===== config.mk =====
export PLATFORM = ihp-sg13g2
export DESIGN_NAME = ieee_out_conv
export DESIGN_NICKNAME = d
export VERILOG_FILES = /design/src/rtl/mac_pkg.sv /design/src/rtl/ieee_out_fifo.sv /design/src/rtl/ieee_out_conv.sv
export SDC_FILE = /design/constraint.sdc
export NUM_CORES = 1
export LEC_CHECK = 0
export BUFFER_PORTS_ARGS = -buffer_cell sg13g2_buf_2
export CORE_ASPECT_RATIO = 0.5
export CORE_MARGIN = 24
export CORE_UTILIZATION = 61
export CTS_CLUSTER_DIAMETER = 60
export DETAILED_ROUTE_END_ITERATION = 10
export PLACE_DENSITY = 0.82
export SLEW_MARGIN = 10
export SYNTH_ARGS = -nofsm -noshare
export SYNTH_HDL_FRONTEND = slang
export SYNTH_HIERARCHICAL = 1
export SYNTH_SLANG_ARGS = --single-unit

===== constraint.sdc =====
create_clock -name clk -period 2.92 [get_ports clk]
set_input_delay 0.584 -clock clk [delete_from_list [all_inputs] [get_ports clk]]
set_output_delay 0.584 -clock clk [all_outputs]
set_load 0.005 [all_outputs]

===== src/rtl/mac_pkg.sv =====
// Shared MAC-unit types: FloPoCo/IEEE-754 widths, exception encodings,
// output-stage FSM states and the FloPoCo -> binary64 conversion.
package mac_pkg;

  localparam int FP_W   = 66;
  localparam int IEEE_W = 64;
  localparam int EXP_W  = 11;
  localparam int FRAC_W = 52;

  typedef enum logic [1:0] {
    EXN_ZERO   = 2'b00,
    EXN_NORMAL = 2'b01,
    EXN_INF    = 2'b10,
    EXN_NAN    = 2'b11
  } exn_e;

  typedef struct packed {
    exn_e              exn;
    logic              sign;
    logic [EXP_W-1:0]  exp;
    logic [FRAC_W-1:0] frac;
  } flopoco_t;

  typedef enum logic {
    ST_RUN   = 1'b0,
    ST_DRAIN = 1'b1
  } out_state_e;

  localparam logic [IEEE_W-1:0] IEEE_QNAN = 64'h7FF8_0000_0000_0000;
  localparam logic [EXP_W-1:0]  EXP_MAX   = '1;

  // Same exponent bias on both sides; FloPoCo exp 0 and 2047 have no IEEE
  // normal equivalent, so they flush to zero and saturate to infinity.
  function automatic logic [IEEE_W-1:0] flopoco_to_ieee(input flopoco_t x);
    logic [IEEE_W-1:0] r;
    r = {x.sign, {(IEEE_W-1){1'b0}}};
    case (x.exn)
      EXN_NORMAL: begin
        if (x.exp == EXP_MAX)
          r = {x.sign, EXP_MAX, {FRAC_W{1'b0}}};
        else if (x.exp != '0)
          r = {x.sign, x.exp, x.frac};
      end
      EXN_INF: r = {x.sign, EXP_MAX, {FRAC_W{1'b0}}};
      EXN_NAN: r = IEEE_QNAN;
      default: r = {x.sign, {(IEEE_W-1){1'b0}}};
    endcase
    return r;
  endfunction

endpackage


===== src/rtl/ieee_out_fifo.sv =====
// Show-ahead synchronous FIFO with occupancy count; head word is valid
// whenever count_o != 0, writes when full are ignored unless a read frees a slot.
module ieee_out_fifo #(
  parameter int DEPTH = 16,
  parameter int AW    = $clog2(DEPTH),
  parameter int DW    = 64
) (
  input  logic          clk,
  input  logic          rst_n_i,
  input  logic          wr_vld_i,
  input  logic [DW-1:0] wr_dat_i,
  input  logic          rd_rdy_i,
  output logic          rd_vld_o,
  output logic [DW-1:0] rd_dat_o,
  output logic [AW:0]   count_o
);

  logic [DW-1:0] mem_q [DEPTH];
  logic [AW-1:0] wr_ptr_q, rd_ptr_q;
  logic [AW:0]   count_q;
  logic          wr_en, rd_en;

  assign rd_en = rd_rdy_i && (count_q != '0);
  assign wr_en = wr_vld_i && ((count_q != (AW+1)'(DEPTH)) || rd_en);

  always_ff @(posedge clk) begin
    if (!rst_n_i) begin
      wr_ptr_q <= '0;
      rd_ptr_q <= '0;
      count_q  <= '0;
    end else begin
      if (wr_en) wr_ptr_q <= wr_ptr_q + 1'b1;
      if (rd_en) rd_ptr_q <= rd_ptr_q + 1'b1;
      case ({wr_en, rd_en})
        2'b10:   count_q <= count_q + 1'b1;
        2'b01:   count_q <= count_q - 1'b1;
        default: count_q <= count_q;
      endcase
    end
  end

  always_ff @(posedge clk) begin
    if (wr_en) mem_q[wr_ptr_q] <= wr_dat_i;
  end

  assign rd_vld_o = (count_q != '0);
  assign rd_dat_o = rd_vld_o ? mem_q[rd_ptr_q] : '0;
  assign count_o  = count_q;

endmodule


===== src/rtl/ieee_out_conv.sv =====
// SpMV output stage: FloPoCo -> IEEE-754 conversion (2 stages) into a show-ahead
// FIFO; almost_full throttles upstream, eof_out fires once the matrix is fully popped.
module ieee_out_conv
  import mac_pkg::*;
#(
  parameter int FIFO_DEPTH      = 16,
  parameter int LOG2_FIFO_DEPTH = $clog2(FIFO_DEPTH),
  parameter int COUNT_WIDTH     = 32
) (
  input  logic                   clk,
  input  logic                   rst,
  input  logic                   push_in,
  input  logic [FP_W-1:0]        v_in,
  input  logic                   eof_in,
  output logic                   almost_full,
  output logic                   out_valid,
  output logic [IEEE_W-1:0]      v_out,
  input  logic                   pop,
  output logic                   eof_out,
  output logic [COUNT_WIDTH-1:0] result_count,
  output logic                   overflow
);

  localparam int OCC_W = LOG2_FIFO_DEPTH + 2;

  logic                   s1_vld_q, s2_vld_q, overflow_q;
  flopoco_t               s1_dat_q;
  logic [IEEE_W-1:0]      s2_dat_q;
  logic [LOG2_FIFO_DEPTH:0] fifo_cnt;
  logic [OCC_W-1:0]       occ;
  logic                   push_acc, pop_acc;

  out_state_e             state_q, state_d;
  logic [COUNT_WIDTH-1:0] push_cnt_q, push_cnt_d;
  logic [COUNT_WIDTH-1:0] pop_cnt_q, pop_cnt_d;
  logic [COUNT_WIDTH-1:0] tgt_q, tgt_d;
  logic [COUNT_WIDTH-1:0] res_cnt_q, res_cnt_d;
  logic                   eof_q, eof_d;

  // In-flight pipeline entries count against FIFO space so they can always land.
  assign occ         = OCC_W'(fifo_cnt) + OCC_W'(s1_vld_q) + OCC_W'(s2_vld_q);
  assign almost_full = (occ >= OCC_W'(FIFO_DEPTH - 1));
  assign push_acc    = push_in && !almost_full;
  assign pop_acc     = pop && out_valid;

  always_ff @(posedge clk) begin
    if (!rst) begin
      s1_vld_q   <= 1'b0;
      s1_dat_q   <= '0;
      s2_vld_q   <= 1'b0;
      s2_dat_q   <= '0;
      overflow_q <= 1'b0;
    end else begin
      s1_vld_q <= push_acc;
      if (push_acc) s1_dat_q <= flopoco_t'(v_in);
      s2_vld_q <= s1_vld_q;
      if (s1_vld_q) s2_dat_q <= flopoco_to_ieee(s1_dat_q);
      if (push_in && almost_full) overflow_q <= 1'b1;
    end
  end

  ieee_out_fifo #(
    .DEPTH (FIFO_DEPTH),
    .AW    (LOG2_FIFO_DEPTH),
    .DW    (IEEE_W)
  ) u_fifo (
    .clk      (clk),
    .rst_n_i  (rst),
    .wr_vld_i (s2_vld_q),
    .wr_dat_i (s2_dat_q),
    .rd_rdy_i (pop),
    .rd_vld_o (out_valid),
    .rd_dat_o (v_out),
    .count_o  (fifo_cnt)
  );

  // The matrix is tagged by the push count at eof_in; drain ends when pops reach it.
  always_comb begin
    state_d    = state_q;
    push_cnt_d = push_cnt_q + COUNT_WIDTH'(push_acc);
    pop_cnt_d  = pop_cnt_q + COUNT_WIDTH'(pop_acc);
    tgt_d      = tgt_q;
    eof_d      = 1'b0;
    case (state_q)
      ST_RUN: begin
        if (eof_in) begin
          state_d    = ST_DRAIN;
          tgt_d      = push_cnt_q + COUNT_WIDTH'(push_acc);
          push_cnt_d = '0;
        end
      end
      ST_DRAIN: begin
        if (pop_cnt_q == tgt_q) begin
          state_d   = ST_RUN;
          eof_d     = 1'b1;
          pop_cnt_d = COUNT_WIDTH'(pop_acc);
        end else if (pop_cnt_d == tgt_q) begin
          state_d   = ST_RUN;
          eof_d     = 1'b1;
          pop_cnt_d = '0;
        end
      end
      default: state_d = ST_RUN;
    endcase
  end

  always_comb begin
    res_cnt_d = res_cnt_q;
    if (eof_q)
      res_cnt_d = COUNT_WIDTH'(pop_acc);
    else if (pop_acc && (res_cnt_q != '1))
      res_cnt_d = res_cnt_q + 1'b1;
  end

  always_ff @(posedge clk) begin
    if (!rst) begin
      state_q    <= ST_RUN;
      push_cnt_q <= '0;
      pop_cnt_q  <= '0;
      tgt_q      <= '0;
      res_cnt_q  <= '0;
      eof_q      <= 1'b0;
    end else begin
      state_q    <= state_d;
      push_cnt_q <= push_cnt_d;
      pop_cnt_q  <= pop_cnt_d;
      tgt_q      <= tgt_d;
      res_cnt_q  <= res_cnt_d;
      eof_q      <= eof_d;
    end
  end

  assign eof_out      = eof_q;
  assign result_count = res_cnt_q;
  assign overflow     = overflow_q;

endmodule


==> summary.md, run 1 <==
| Metric | Value |
|---|---|
| CTS tree | done |
| Chip width | 653 um |
| Vias | between 30000 and 40000 |
| PD cells | 322 nW/um2 |
| Metal4 wire length | 5650 um |
| WHS | 0.287 ns |
| Cts-stage hold buffer count | 0 |
| Worst min-delay path class | reg2reg |
| Crit path cell chain | nand2b_2, buf_2, nand3_1, nor4_2, buf_1, and4_1, nand3_1, a221oi_1, and4_2, and4_1, buf_8, buf_1, nor3_1 |
| DP HPWL | ~160000 um |
| Port Buffers | 170 |
| Vias per cell | 6.15 |
| CTS Sinks | 1304 |
| Crit path launch | u_fifo/count_o[4] |
| Syn Inst Count | roughly 4400 |
| RSZ-0062 raised after global routing | no |
| Vias in the first global route | around 42000 |
| WL per Instance | 33.9 um |
| CP Launch Type | flop |
| Leakage | about 4000 nW |
| Clock Pin Slew Worst Setup and Hold Paths | 0.02 ns |
| Hold Crit Start | s1_dat_q[21] |
| Register area share after synthesis | 0.572 |
| Setup TNS | 0 ns |
| Die height | 351 um |
| Status | complete, but fails checks |
| Count of state elements after synthesis | approximately 1300 |
| Slew Limit Fails | 0 |
| Post-route ant nets | 0 |
| Die ar. | 229000 um2 |
| Yosys warnings | 4 |
| Longest Clk Path Bufs | 4 |
| # H-tree levels | 5 |
| Area growth syn-to-layout | 18.3% |
| GR peak layer | Metal2 |
| Iteration-0 DRC Markers | roughly 2000 |
| Critical Path Fanout Max | 8 |
| Slowest CP cell | and4_1 |
| Metal2 Use GR | 0.289 |
| Overall Power | 42.6 mW |
| Ports | 171 |
| N_diodes | 0 |
| Final Hold Fails | 0 |
| CP arrival | approximately 3.1 ns |
| Max-cap violations | 0 |
| Largest net degree at the start of global routing | 17 |
| Final wirelength | 212000 um |
| Core area | 181000 um2 |
| Max-fanout violation count | 1 |
| Clock skew | 0.0261 ns |
| Wl on Metal2 | 115000 um |
| Grt Metal3 use | 0.184 |
| Slew HR | 0.710 |
| Reg2reg start | u_fifo/count_o[4] |
| GRT Total Usage | 0.117 |
| Grt total ovfl | 0 |
| Clock latency on the worst-skew pair | 0.44 ns |
| # setup viols final | 0 |
| Worst-Margin Slew | 0.728 ns |
| Initial antenna violation count | 0 |
| Layout cell share with drive strength beyond 1 | 0.0956 |
| First-pass GRT wire length | between 300000 and 400000 um |
| Clk Tree Root Cell | buf_16 |
| CP max stage delay | 0.31 ns |
| CP Capture Type | flop |
| CTS buffer count | 213 |
| # rows | 79 |
| DRC viols | 0 |
| Metal4 Use GR | 0.00358 |
| Wire length on Metal3 | 91100 um |
| Tap cells | 0 |
| Yosys cell types | 38 |
| Final period util | 0.943 |
| Fin nets | 6340 |
| CP Class | reg2reg |
| Crit path time final | 2.75 ns |
| Max Fclk | 363 MHz |
| Drt pass-1 iters | 5 |
| Worst path required time | 3.22 ns |
| Synthesized area per cell | 25.1 um2 |
| Initial Util | 0.619 |
| Peak supply drop | 8.13 mV |
| Syn Std Cell Area | 112000 um2 |
| Gpl congestion | around 0.49 |
| Failing checks | fanout limit |
| Final Util | 0.732 |
## metal layers
layer   up-vias  share of wire
Metal5        -        0.00092
Metal4       18          0.027
Metal1    19600              -
Metal2    18200           0.54
Metal3      811           0.43
## state kept, by name, summed over array words and instances (netlist names), named ones only
register,cells
u_fifo/rd_ptr_q,4
u_fifo/mem_q,1024
pop_cnt_q,32
eof_out,1
u_fifo/wr_ptr_q,4
u_fifo/count_o,5
s2_dat_q,64
s2_vld_q,1
overflow,1
push_cnt_q,32
tgt_q,32
result_count,32
state_q,1
s1_dat_q,66
s1_vld_q,1
## path summary, 6_finish.rpt
path | slack [ns] | cells past startpoint | end
worst max register to register | 0.17 | 13 | pop_cnt_q[31]
worst max-delay path | 0.17 | 13 | pop_cnt_q[31]
worst min register to register | 0.29 | 2 | s2_dat_q[21]
worst min-delay path | 0.29 | 2 | s2_dat_q[21]
## synthesized netlist by cell type
cell,n,area [um2]
a221oi_1,3,43.5
nand3b_1,4,50.8
nor3_1,21,191
or4_1,3,43.5
and4_2,1,16.3
mux2_1,1096,19900
nor4_2,5,109
a22oi_1,56,608
xor2_1,68,987
nand2_2,7,76.2
inv_1,22,120
nor2_1,185,1340
nand4_1,40,435
tiehi,2,14.5
nand2_1,285,2070
nand2b_1,8,72.6
nand2b_2,2,29.0
buf_2,55,499
and2_1,17,154
mux4_1,257,9790
o21ai_1,119,1080
nor2_2,3,32.7
buf_8,88,2080
buf_16,10,454
and3_1,16,203
nor3_2,31,506
a21o_1,4,50.8
or2_1,8,72.6
and4_1,18,261
nand3_1,62,562
buf_4,43,624
xnor2_1,73,1060
nor2b_1,74,671
buf_1,278,2020
nor4_1,14,152
a21oi_1,161,1460
dfrbpq_1,1304,63900
or3_1,2,25.4
## kinds of logic (layout without fill, tap and decap cells)
family          after synthesis  count (layout)  share of synthesized area
buf+inv                     496            1022                     0.0518
other cells                   2            1304                   0.000130
flops                      1304            1304                      0.572
simple gates                806             806                     0.0633
xor+xnor                    141             141                     0.0183
mux                        1353            1353                      0.266
compound gates              343             343                     0.0290
## where the power goes
part           internal (mW)  switching (mW)  total (mW)
sequential              24.5           0.121        24.6
clock                   10.9            5.45        16.3
combinational          0.635            1.05        1.69
total                   36.0            6.63        42.6
## layout make-up
cell class	instances	area (um2)
flip-flops and latches	1304	63900
fillers	6828	48400
multi-input cells	2643	42100
clock buffers	218	9890
tie cells	1304	9460
repair buffers	781	6750
inverters	22	120
clock inverters	1	7.26
## stage by stage
step / instances / cell area [um2] / worst slack (ns)
after global placement: 6046 / 122000 / 0.00795
after global routing: 6273 / 132000 / 0.00634
after CTS: 6265 / 132000 / 0.0503
after floorplan: 5747 / 121000 / 0.668
after detailed placement: 6046 / 122000 / -0.00513
final: 6273 / 132000 / 0.166
## layout by cell type, fill, tap and decap left out, types with 4 or more instances in the layout
cell,synthesis,routed
nor2_1,185,185
buf_8,88,24
dfrbpq_1,1304,1302
nand2_1,285,284
a22oi_1,56,56
buf_2,55,278
nand3_1,62,62
nand3b_1,4,4
mux2_1,1096,1096
a21oi_1,161,161
nor3_1,21,21
tiehi,2,1304
xor2_1,68,68
mux4_1,257,257
nand2b_1,8,8
nor2b_1,74,73
and3_1,16,16
buf_1,278,453
a21o_1,4,4
inv_1,22,22
or2_1,8,8
nand4_1,40,40
and2_1,17,17
nor3_2,31,31
nor4_1,14,14
nor4_2,5,5
xnor2_1,73,73
buf_4,43,26
and4_1,18,18
o21ai_1,119,119
buf_16,10,218
nand2_2,7,8
## worst max-delay path: cells and delay by family (launching register included)
kind                   cells  cell delay, ns
AND/OR/NAND/NOR            8            1.52
buffers and inverters      4            0.65
flip-flops                 1            0.26
AO/OA/AOI/OAI              1            0.19
## repair_timing
| item | 4_1_cts | 5_1_grt |
|---|---|---|
| resized for setup | 2 | 5 |
| setup endpoints to repair | 63 | 29 |
| pin swaps | 0 | 1 |
| setup buffers | 0 | 8 |
Power figures use the tool's default switching activity.
==> inputs of run 2 (changes only) <==
--- a/config.mk
+++ b/config.mk
@@ -8,10 +8,11 @@
 export BUFFER_PORTS_ARGS = -buffer_cell sg13g2_buf_2
 export CORE_ASPECT_RATIO = 0.5
 export CORE_MARGIN = 24
-export CORE_UTILIZATION = 61
+export CORE_UTILIZATION = 62
+export CTS_BUF_LIST = sg13g2_buf_2
 export CTS_CLUSTER_DIAMETER = 60
 export DETAILED_ROUTE_END_ITERATION = 10
-export PLACE_DENSITY = 0.82
+export PLACE_DENSITY = 0.83
 export SLEW_MARGIN = 10
 export SYNTH_ARGS = -nofsm -noshare
 export SYNTH_HDL_FRONTEND = slang
==> run 2 against run 1 <==
Effect of this change:
- the run still ends with fanout limit unresolved
- core utilization decreased by 1.6 points
- fmax up 0.64%
- global-route usage down 0.20 points
- sequential power is 2% lower
- largest power group unchanged
- sequential cell count unchanged
==> summary.md, run 2 (synthesis gave the netlist of run 1 again) <==
| Metric | Value |
|---|---|
| Slew Limit Fails | 0 |
| Status | complete, but fails checks |
| CTS Sinks | 1304 |
| CTS tree | done |
| Commonest non-fill, non-tap cell in the layout | tiehi |
| Drt pass-1 iters | 5 |
| Wl on Metal2 | 111000 um |
| Vias | 38500 |
| Slowest CP cell | dfrbpq_2 |
| Wire length on Metal3 | about 92000 um |
| Final non-filler cell total | 6355 |
| Worst path required time | 2.34 ns |
| DRC viols | 0 |
| Commonest cells after routing, fill and taps aside | tiehi (1304), dfrbpq_1 (1297), mux2_1 (1095), buf_2 (472), buf_1 (424) |
| Hold Crit Start | v_in[44] |
| Final WS setup | 0.183 ns |
| DP Cell Count | around 6000 |
| Chip width | roughly 650 um |
| CP arrival | between 2 and 2.5 ns |
| Die height | roughly 350 um |
| Final wirelength | around 210000 um |
| CP max stage delay | 0.29 ns |
| Crit path cell chain | buf_8, buf_16, buf_16, buf_1, mux4_1, mux2_1, nand2_1, o21ai_1, buf_2 |
| Top Registers | u_fifo/mem_q: 1024 flops, s1_dat_q: 66 flops, s2_dat_q: 64 flops |
| Post-place setup slack | 0.0736 ns |
| Top reg by flops | u_fifo/mem_q |
| Vias in the first global route | 41200 |
| Most used cell, CP | buf_16 |
| Ports | around 170 |
| Initial Util | 0.632 |
| Crit path time final | around 2.7 ns |
| Longest Clk Path Bufs | 4 |
| Iteration-0 DRC Markers | 2269 |
| Delay-heaviest family, CP | buffers and inverters |
| Clock Pin Slew Worst Setup and Hold Paths | around 0.1 ns |
| CP Class | reg2out |
| First-pass GRT wire length | 312000 um |
| GRT Total Usage | 0.115 |
| Core area | 177000 um2 |
| Final instance area | 127000 um2 |
| PD cells | around 250 nW/um2 |
| CP Launch Type | flop |
| CP Buf/Inv Count | 5 |
| Initial antenna violation count | 1 |
| Final Hold Fails | 0 |
| Gpl congestion | 0.465 |
| Peak supply drop | 5.72 mV |
| Max-cap violations | 0 |
| Final period util | 0.937 |
| Placed inst area | ~120000 um2 |
| Failing checks | fanout limit |
| Clock latency on the worst-skew pair | 0.86 ns |
| DP HPWL | 155000 um |
| RSZ-0062 raised after global routing | yes |
| # H-tree levels | 5 |
| Reg2reg start | u_fifo/count_o[4] |
| Clock skew | about 0.064 ns |
| Max-fanout violation count | 1 |
| Area growth syn-to-layout | 13.3% |
| Grt total ovfl | 0 |
| Tap cells | 0 |
| CP Capture Type | primary output |
| Largest net degree at the start of global routing | 17 |
| Setup TNS | 0 ns |
| Fin nets | roughly 6400 |
| Number of flip-flops under the largest register name | 1024 |
| Leakage | around 3900 nW |
| Layout cell share with drive strength beyond 1 | 0.104 |
| Worst min-delay path class | in2reg |
| Worst-Margin Slew | 1.21 ns |
| Die ar. | about 230000 um2 |
| Overall Power | between 30 and 40 mW |
| Post-route ant nets | 0 |
| Metal4 wire length | ~5300 um |
| Critical Path Fanout Max | 8 |
| # rows | a little under 80 |
| WL per Instance | about 33 um |
| N_diodes | 0 |
| Port Buffers | 170 |
| Clk Tree Root Cell | buf_2 |
| Max Fclk | 365 MHz |
| # setup viols final | 0 |
| Vias per cell | 6.05 |
| Slew HR | 0.518 |
| CTS buffer count | 214 |
## run 2: cell type report
class | instances | area [um2]
fillers | 7156 | 50300
repair buffers | 858 | 8930
inverters | 22 | 120
multi-input cells | 2643 | 42100
clock buffers | 219 | 1990
tie cells | 1304 | 9460
clock inverters | 5 | 52.6
flip-flops and latches | 1304 | 63900
## run 2: timing repair
action / in CTS / in global routing
gates cloned: 0 / 0
endpoints found under the setup margin: 64 / 63
setup buffers: 8 / 21
hold buffers: 68 / 2
pin swaps: 6 / 13
hold endpoints to repair: 68 / 3
gates resized for setup: 83 / 165
## run 2: worst paths after layout
check	endpoint	slack, ns	cells past startpoint
setup / recovery	v_out[58]	0.18	9
hold / removal	s1_dat_q[44]	0.28	4
setup reg to reg	pop_cnt_q[16]	0.19	13
hold reg to reg	s2_dat_q[0]	0.29	2
## run 2: worst min-delay path: stages
cell	delay [ns]
dlygate4sd3_1	0.36
buf_2	0.07
nand2_1	0.03
a21oi_1	0.05
## run 2: layer usage
layer	track usage	vias to the layer above	part of all wire
Metal1	-	19600	-
Metal2	0.278	18000	0.53
Metal3	0.187	778	0.44
Metal4	0.00267	14	0.025
Metal5	0	-	0.00047
## run 2: metrics by stage
step	utilization	hold WS (ns)
3_3_place_gp	0.689	0.279
3_5_place_dp	0.689	0.283
6_report	0.715	0.284
4_1_cts	0.709	0.0227
2_1_floorplan	-	0.269
5_1_grt	0.715	0.0989
## run 2: power breakdown
part | internal (mW) | total, mW | switching, mW
Combinational | 0.854 | 1.99 | 1.13
Clock | 1.53 | 5.44 | 3.91
Sequential | 24.0 | 24.1 | 0.120
==> inputs of run 3 (changes only) <==
--- a/config.mk
+++ b/config.mk
@@ -5,14 +5,15 @@
 export SDC_FILE = /design/constraint.sdc
 export NUM_CORES = 1
 export LEC_CHECK = 0
+export ABC_AREA = 1
 export BUFFER_PORTS_ARGS = -buffer_cell sg13g2_buf_2
 export CORE_ASPECT_RATIO = 0.5
 export CORE_MARGIN = 24
-export CORE_UTILIZATION = 62
+export CORE_UTILIZATION = 63
 export CTS_BUF_LIST = sg13g2_buf_2
 export CTS_CLUSTER_DIAMETER = 60
 export DETAILED_ROUTE_END_ITERATION = 10
-export PLACE_DENSITY = 0.83
+export PLACE_DENSITY = 0.95
 export SLEW_MARGIN = 10
 export SYNTH_ARGS = -nofsm -noshare
 export SYNTH_HDL_FRONTEND = slang
==> run 3 against run 2 <==
Effect of this change:
- the run ends with fanout limit, setup timing unresolved
- critical path depth is 14 higher
- fmax fell by 7.6%
- first-iteration DRC count grew to 2.7 times the previous value
- via count grew 58%
- register-to-register slack worse by 0.23 ns
- combinational power is 130% higher
- wire length up 40%
- synthesized area up 9.4%
- clock skew is 0.0073 ns higher
- total power rose by 9.8%
- synthesized cell count is 63% higher
- global-route usage is 2.1 points higher
- largest cell class unchanged
==> summary.md, run 3 <==
| Metric | Value |
|---|---|
| Reg2reg start | result_count[2] |
| Commonest non-fill, non-tap cell in the layout | tiehi |
| Hold Crit Start | u_fifo/mem_q[2][18] |
| Crit path time final | 2.96 ns |
| Status | complete, but fails checks |
| Wire length on Metal3 | 122000 um |
| Peak supply drop | 6.82 mV |
| Syn Std Cell Area | 122000 um2 |
| Count of state elements after synthesis | 1304 |
| WHS | 0.300 ns |
| CP arrival | 3.64 ns |
| DRC viols | 0 |
| Max-fanout violation count | 2 |
| Max-cap violations | 0 |
| Wl on Metal2 | 132000 um |
| Ports | 171 |
| Slew Limit Fails | 0 |
| Most common cell in the netlist | dfrbpq_1 |
| Clock Pin Slew Worst Setup and Hold Paths | 0.10 ns |
| FF/Latch Area | between 60000 and 70000 um2 |
| Slowest CP cell | dfrbpq_2 |
| Clock latency on the worst-skew pair | roughly 0.9 ns |
| Gpl congestion | approximately 0.50 |
| Crit path cell chain | nand3_1, nor2b_2, nand2_2, nor2b_2, nand2_2, nor2b_2, nand2_2, nor2b_2, nand2_2, nor2b_2, nand3_1, nor3_2, nand2_2, nor2b_2, nand4_1, nor3_2, nand3_1, nor2b_2, nand2_2, nand2_2, buf_1, nand2_1, a21oi_1 |
| Area growth syn-to-layout | 10.8% |
| Final non-filler cell total | 9451 |
| Max Fclk | 338 MHz |
| WL per Instance | 30.7 um |
| Crit path launch | result_count[2] |
| Synthesized area per cell | 16.9 um2 |
| CP Buf/Inv Count | 1 |
| Post-place setup slack | 0.0116 ns |
| First-pass GRT wire length | 398000 um |
| Vias in the first global route | 55700 |
| Drt pass-1 iters | 6 |
| Worst path required time | between 3 and 4 ns |
| Final wirelength | 290000 um |
| Most used DFF post-synth | dfrbpq_1 |
| Final period util | 1.01 |
| Top Registers | u_fifo/mem_q: 1024 flops, s1_dat_q: 66 flops, s2_dat_q: 64 flops |
| Final WS setup | -0.0427 ns |
| Overall Power | 34.7 mW |
| Leading cell types by count after synthesis | dfrbpq_1 (1304), o21ai_1 (1252), nand2_1 (971), nand3_1 (830), nand2b_1 (819) |
| RSZ-0062 raised after global routing | yes |
| Top reg by flops | u_fifo/mem_q |
| # rows | 81 |
| Worst min-delay path class | reg2reg |
| Fillers | 7488 |
| Largest net degree at the start of global routing | 17 |
| Tap cells | 0 |
| # H-tree levels | 5 |
| Leakage | 4390 nW |
| Vias | 60800 |
| Die ar. | 241000 um2 |
| CTS tree | done |
| Max layer used | Metal5 |
| Grt total ovfl | 0 |
| Initial antenna violation count | 1 |
| Yosys cell types | 33 |
| Metal4 wire length | around 35000 um |
| Failing checks | fanout limit, setup timing |
| PD cells | between 200 and 300 nW/um2 |
| Clock skew | 0.0713 ns |
| Number of flip-flops under the largest register name | 1024 |
| Syn Inst Count | about 7200 |
| Critical Path Fanout Max | 5 |
| CTS buffer count | 213 |
| Initial Util | 0.641 |
| Commonest cells after routing, fill and taps aside | tiehi (1304), dfrbpq_1 (1292), o21ai_1 (1252), nand2_1 (960), nand3_1 (830) |
| Register area share after synthesis | 0.523 |
| Layout cell share with drive strength beyond 1 | 0.126 |
| Core area | 191000 um2 |
| CP Class | reg2reg |
| Placed inst area | 129000 um2 |
| Slew HR | 0.831 |
| # setup viols final | 15 |
| Iteration-0 DRC Markers | 6166 |
| CP Launch Type | flop |
| Final Hold Fails | 0 |
| Synth area leaders | dfrbpq_1 (52%), o21ai_1 (9.3%), nand3_1 (6.2%) |
| Yosys warnings | 4 |
| DP HPWL | 196000 um |
| Worst-Margin Slew | around 0.42 ns |
| Vias per cell | 6.44 |
| CP Capture Type | flop |
| Clk Tree Root Cell | buf_2 |
| CTS Sinks | 1304 |
| Post-route ant nets | 0 |
| Final instance area | 135000 um2 |
| Area of the multi-input gates | about 45000 um2 |
| DP Cell Count | 9094 |
| Share of the synthesized area in the top cell type | 0.523 |
| Delay-heaviest family, CP | simple AND/OR/NAND/NOR gates |
| CP max stage delay | 0.24 ns |
| Chip width | 671 um |
| Cell accounting for the most synthesized area | dfrbpq_1 |
| Die height | 359 um |
| GRT Total Usage | 0.136 |
| Longest Clk Path Bufs | 4 |
| Port Buffers | 170 |
| Fin nets | 9514 |
-- run 3: cell count changes in the layout (fill, tap and decap cells not counted), moves of 72 or more --
cell	delta
a21oi_1	+77
mux4_1	-257
nand3_1	+768
buf_4	+72
nand2b_1	+811
a21oi_2	+72
o21ai_1	+1133
nand2_1	+687
nand2_2	+278
inv_1	+295
buf_1	+333
mux2_1	-1095
-- run 3: logic make-up after synthesis --
| group | Yosys count | share of synthesized area |
|---|---|---|
| and+or+nand+nor | 3224 | 0.229 |
| buffers and inverters | 959 | 0.113 |
| AOI/OAI and AO/OA | 1625 | 0.122 |
| xor gates and xnor gates | 118 | 0.0140 |
| other | 2 | 0.000119 |
| DFF | 1304 | 0.523 |
-- run 3: final cells by class --
cell class              instances  share of cell area
tie cells                    1304              0.0699
multi-input cells            4967               0.333
clock buffers                 217              0.0145
clock inverters                 5            0.000254
diodes                          1           0.0000402
flip-flops and latches       1304               0.472
inverters                     325              0.0134
repair buffers               1328              0.0975
-- run 3: through the flow --
step,TNS (ns),utilization
2_1_floorplan,0,-
3_3_place_gp,0,0.677
3_5_place_dp,0,0.677
4_1_cts,-0.00919,0.697
5_1_grt,-12.38,0.711
6_report,-0.273,0.711
-- run 3: path summary, 6_finish.rpt --
path	to	slack, ns	depth (start not counted)
worst max-delay path	result_count[8]	-0.04	23
worst min register to register	u_fifo/mem_q[2][18]	0.30	2
worst min-delay path	u_fifo/mem_q[2][18]	0.30	2
worst max register to register	result_count[8]	-0.04	23
-- run 3: power by group --
group | total [mW] | switching, mW | internal (mW)
registers | 24.5 | 0.181 | 24.3
logic | 4.59 | 3.09 | 1.50
clock network | 5.62 | 4.11 | 1.51
total | 34.7 | 7.38 | 27.3
-- run 3: what timing repair did --
action | CTS | global route
cloned | 0 | 0
endpoints found under the hold margin | 70 | 2
setup buffers | 5 | 64
pin swaps | 9 | 126
hold buffers | 68 | 2
setup endpoints to repair | 65 | 141
resized for setup | 200 | 403
-- run 3: per-layer routing --
layer | GRT usage | up-vias
Metal4 | 0.0116 | 163
Metal1 | - | 28000
Metal5 | 0.000318 | -
Metal2 | 0.328 | 28000
Metal3 | 0.216 | 4724
-- run 3: tightest hold or removal path: stages, from the launching register on --
cell and delay (ns):
dfrbpq_1 0.20, nand2_1 0.04, o21ai_1 0.04
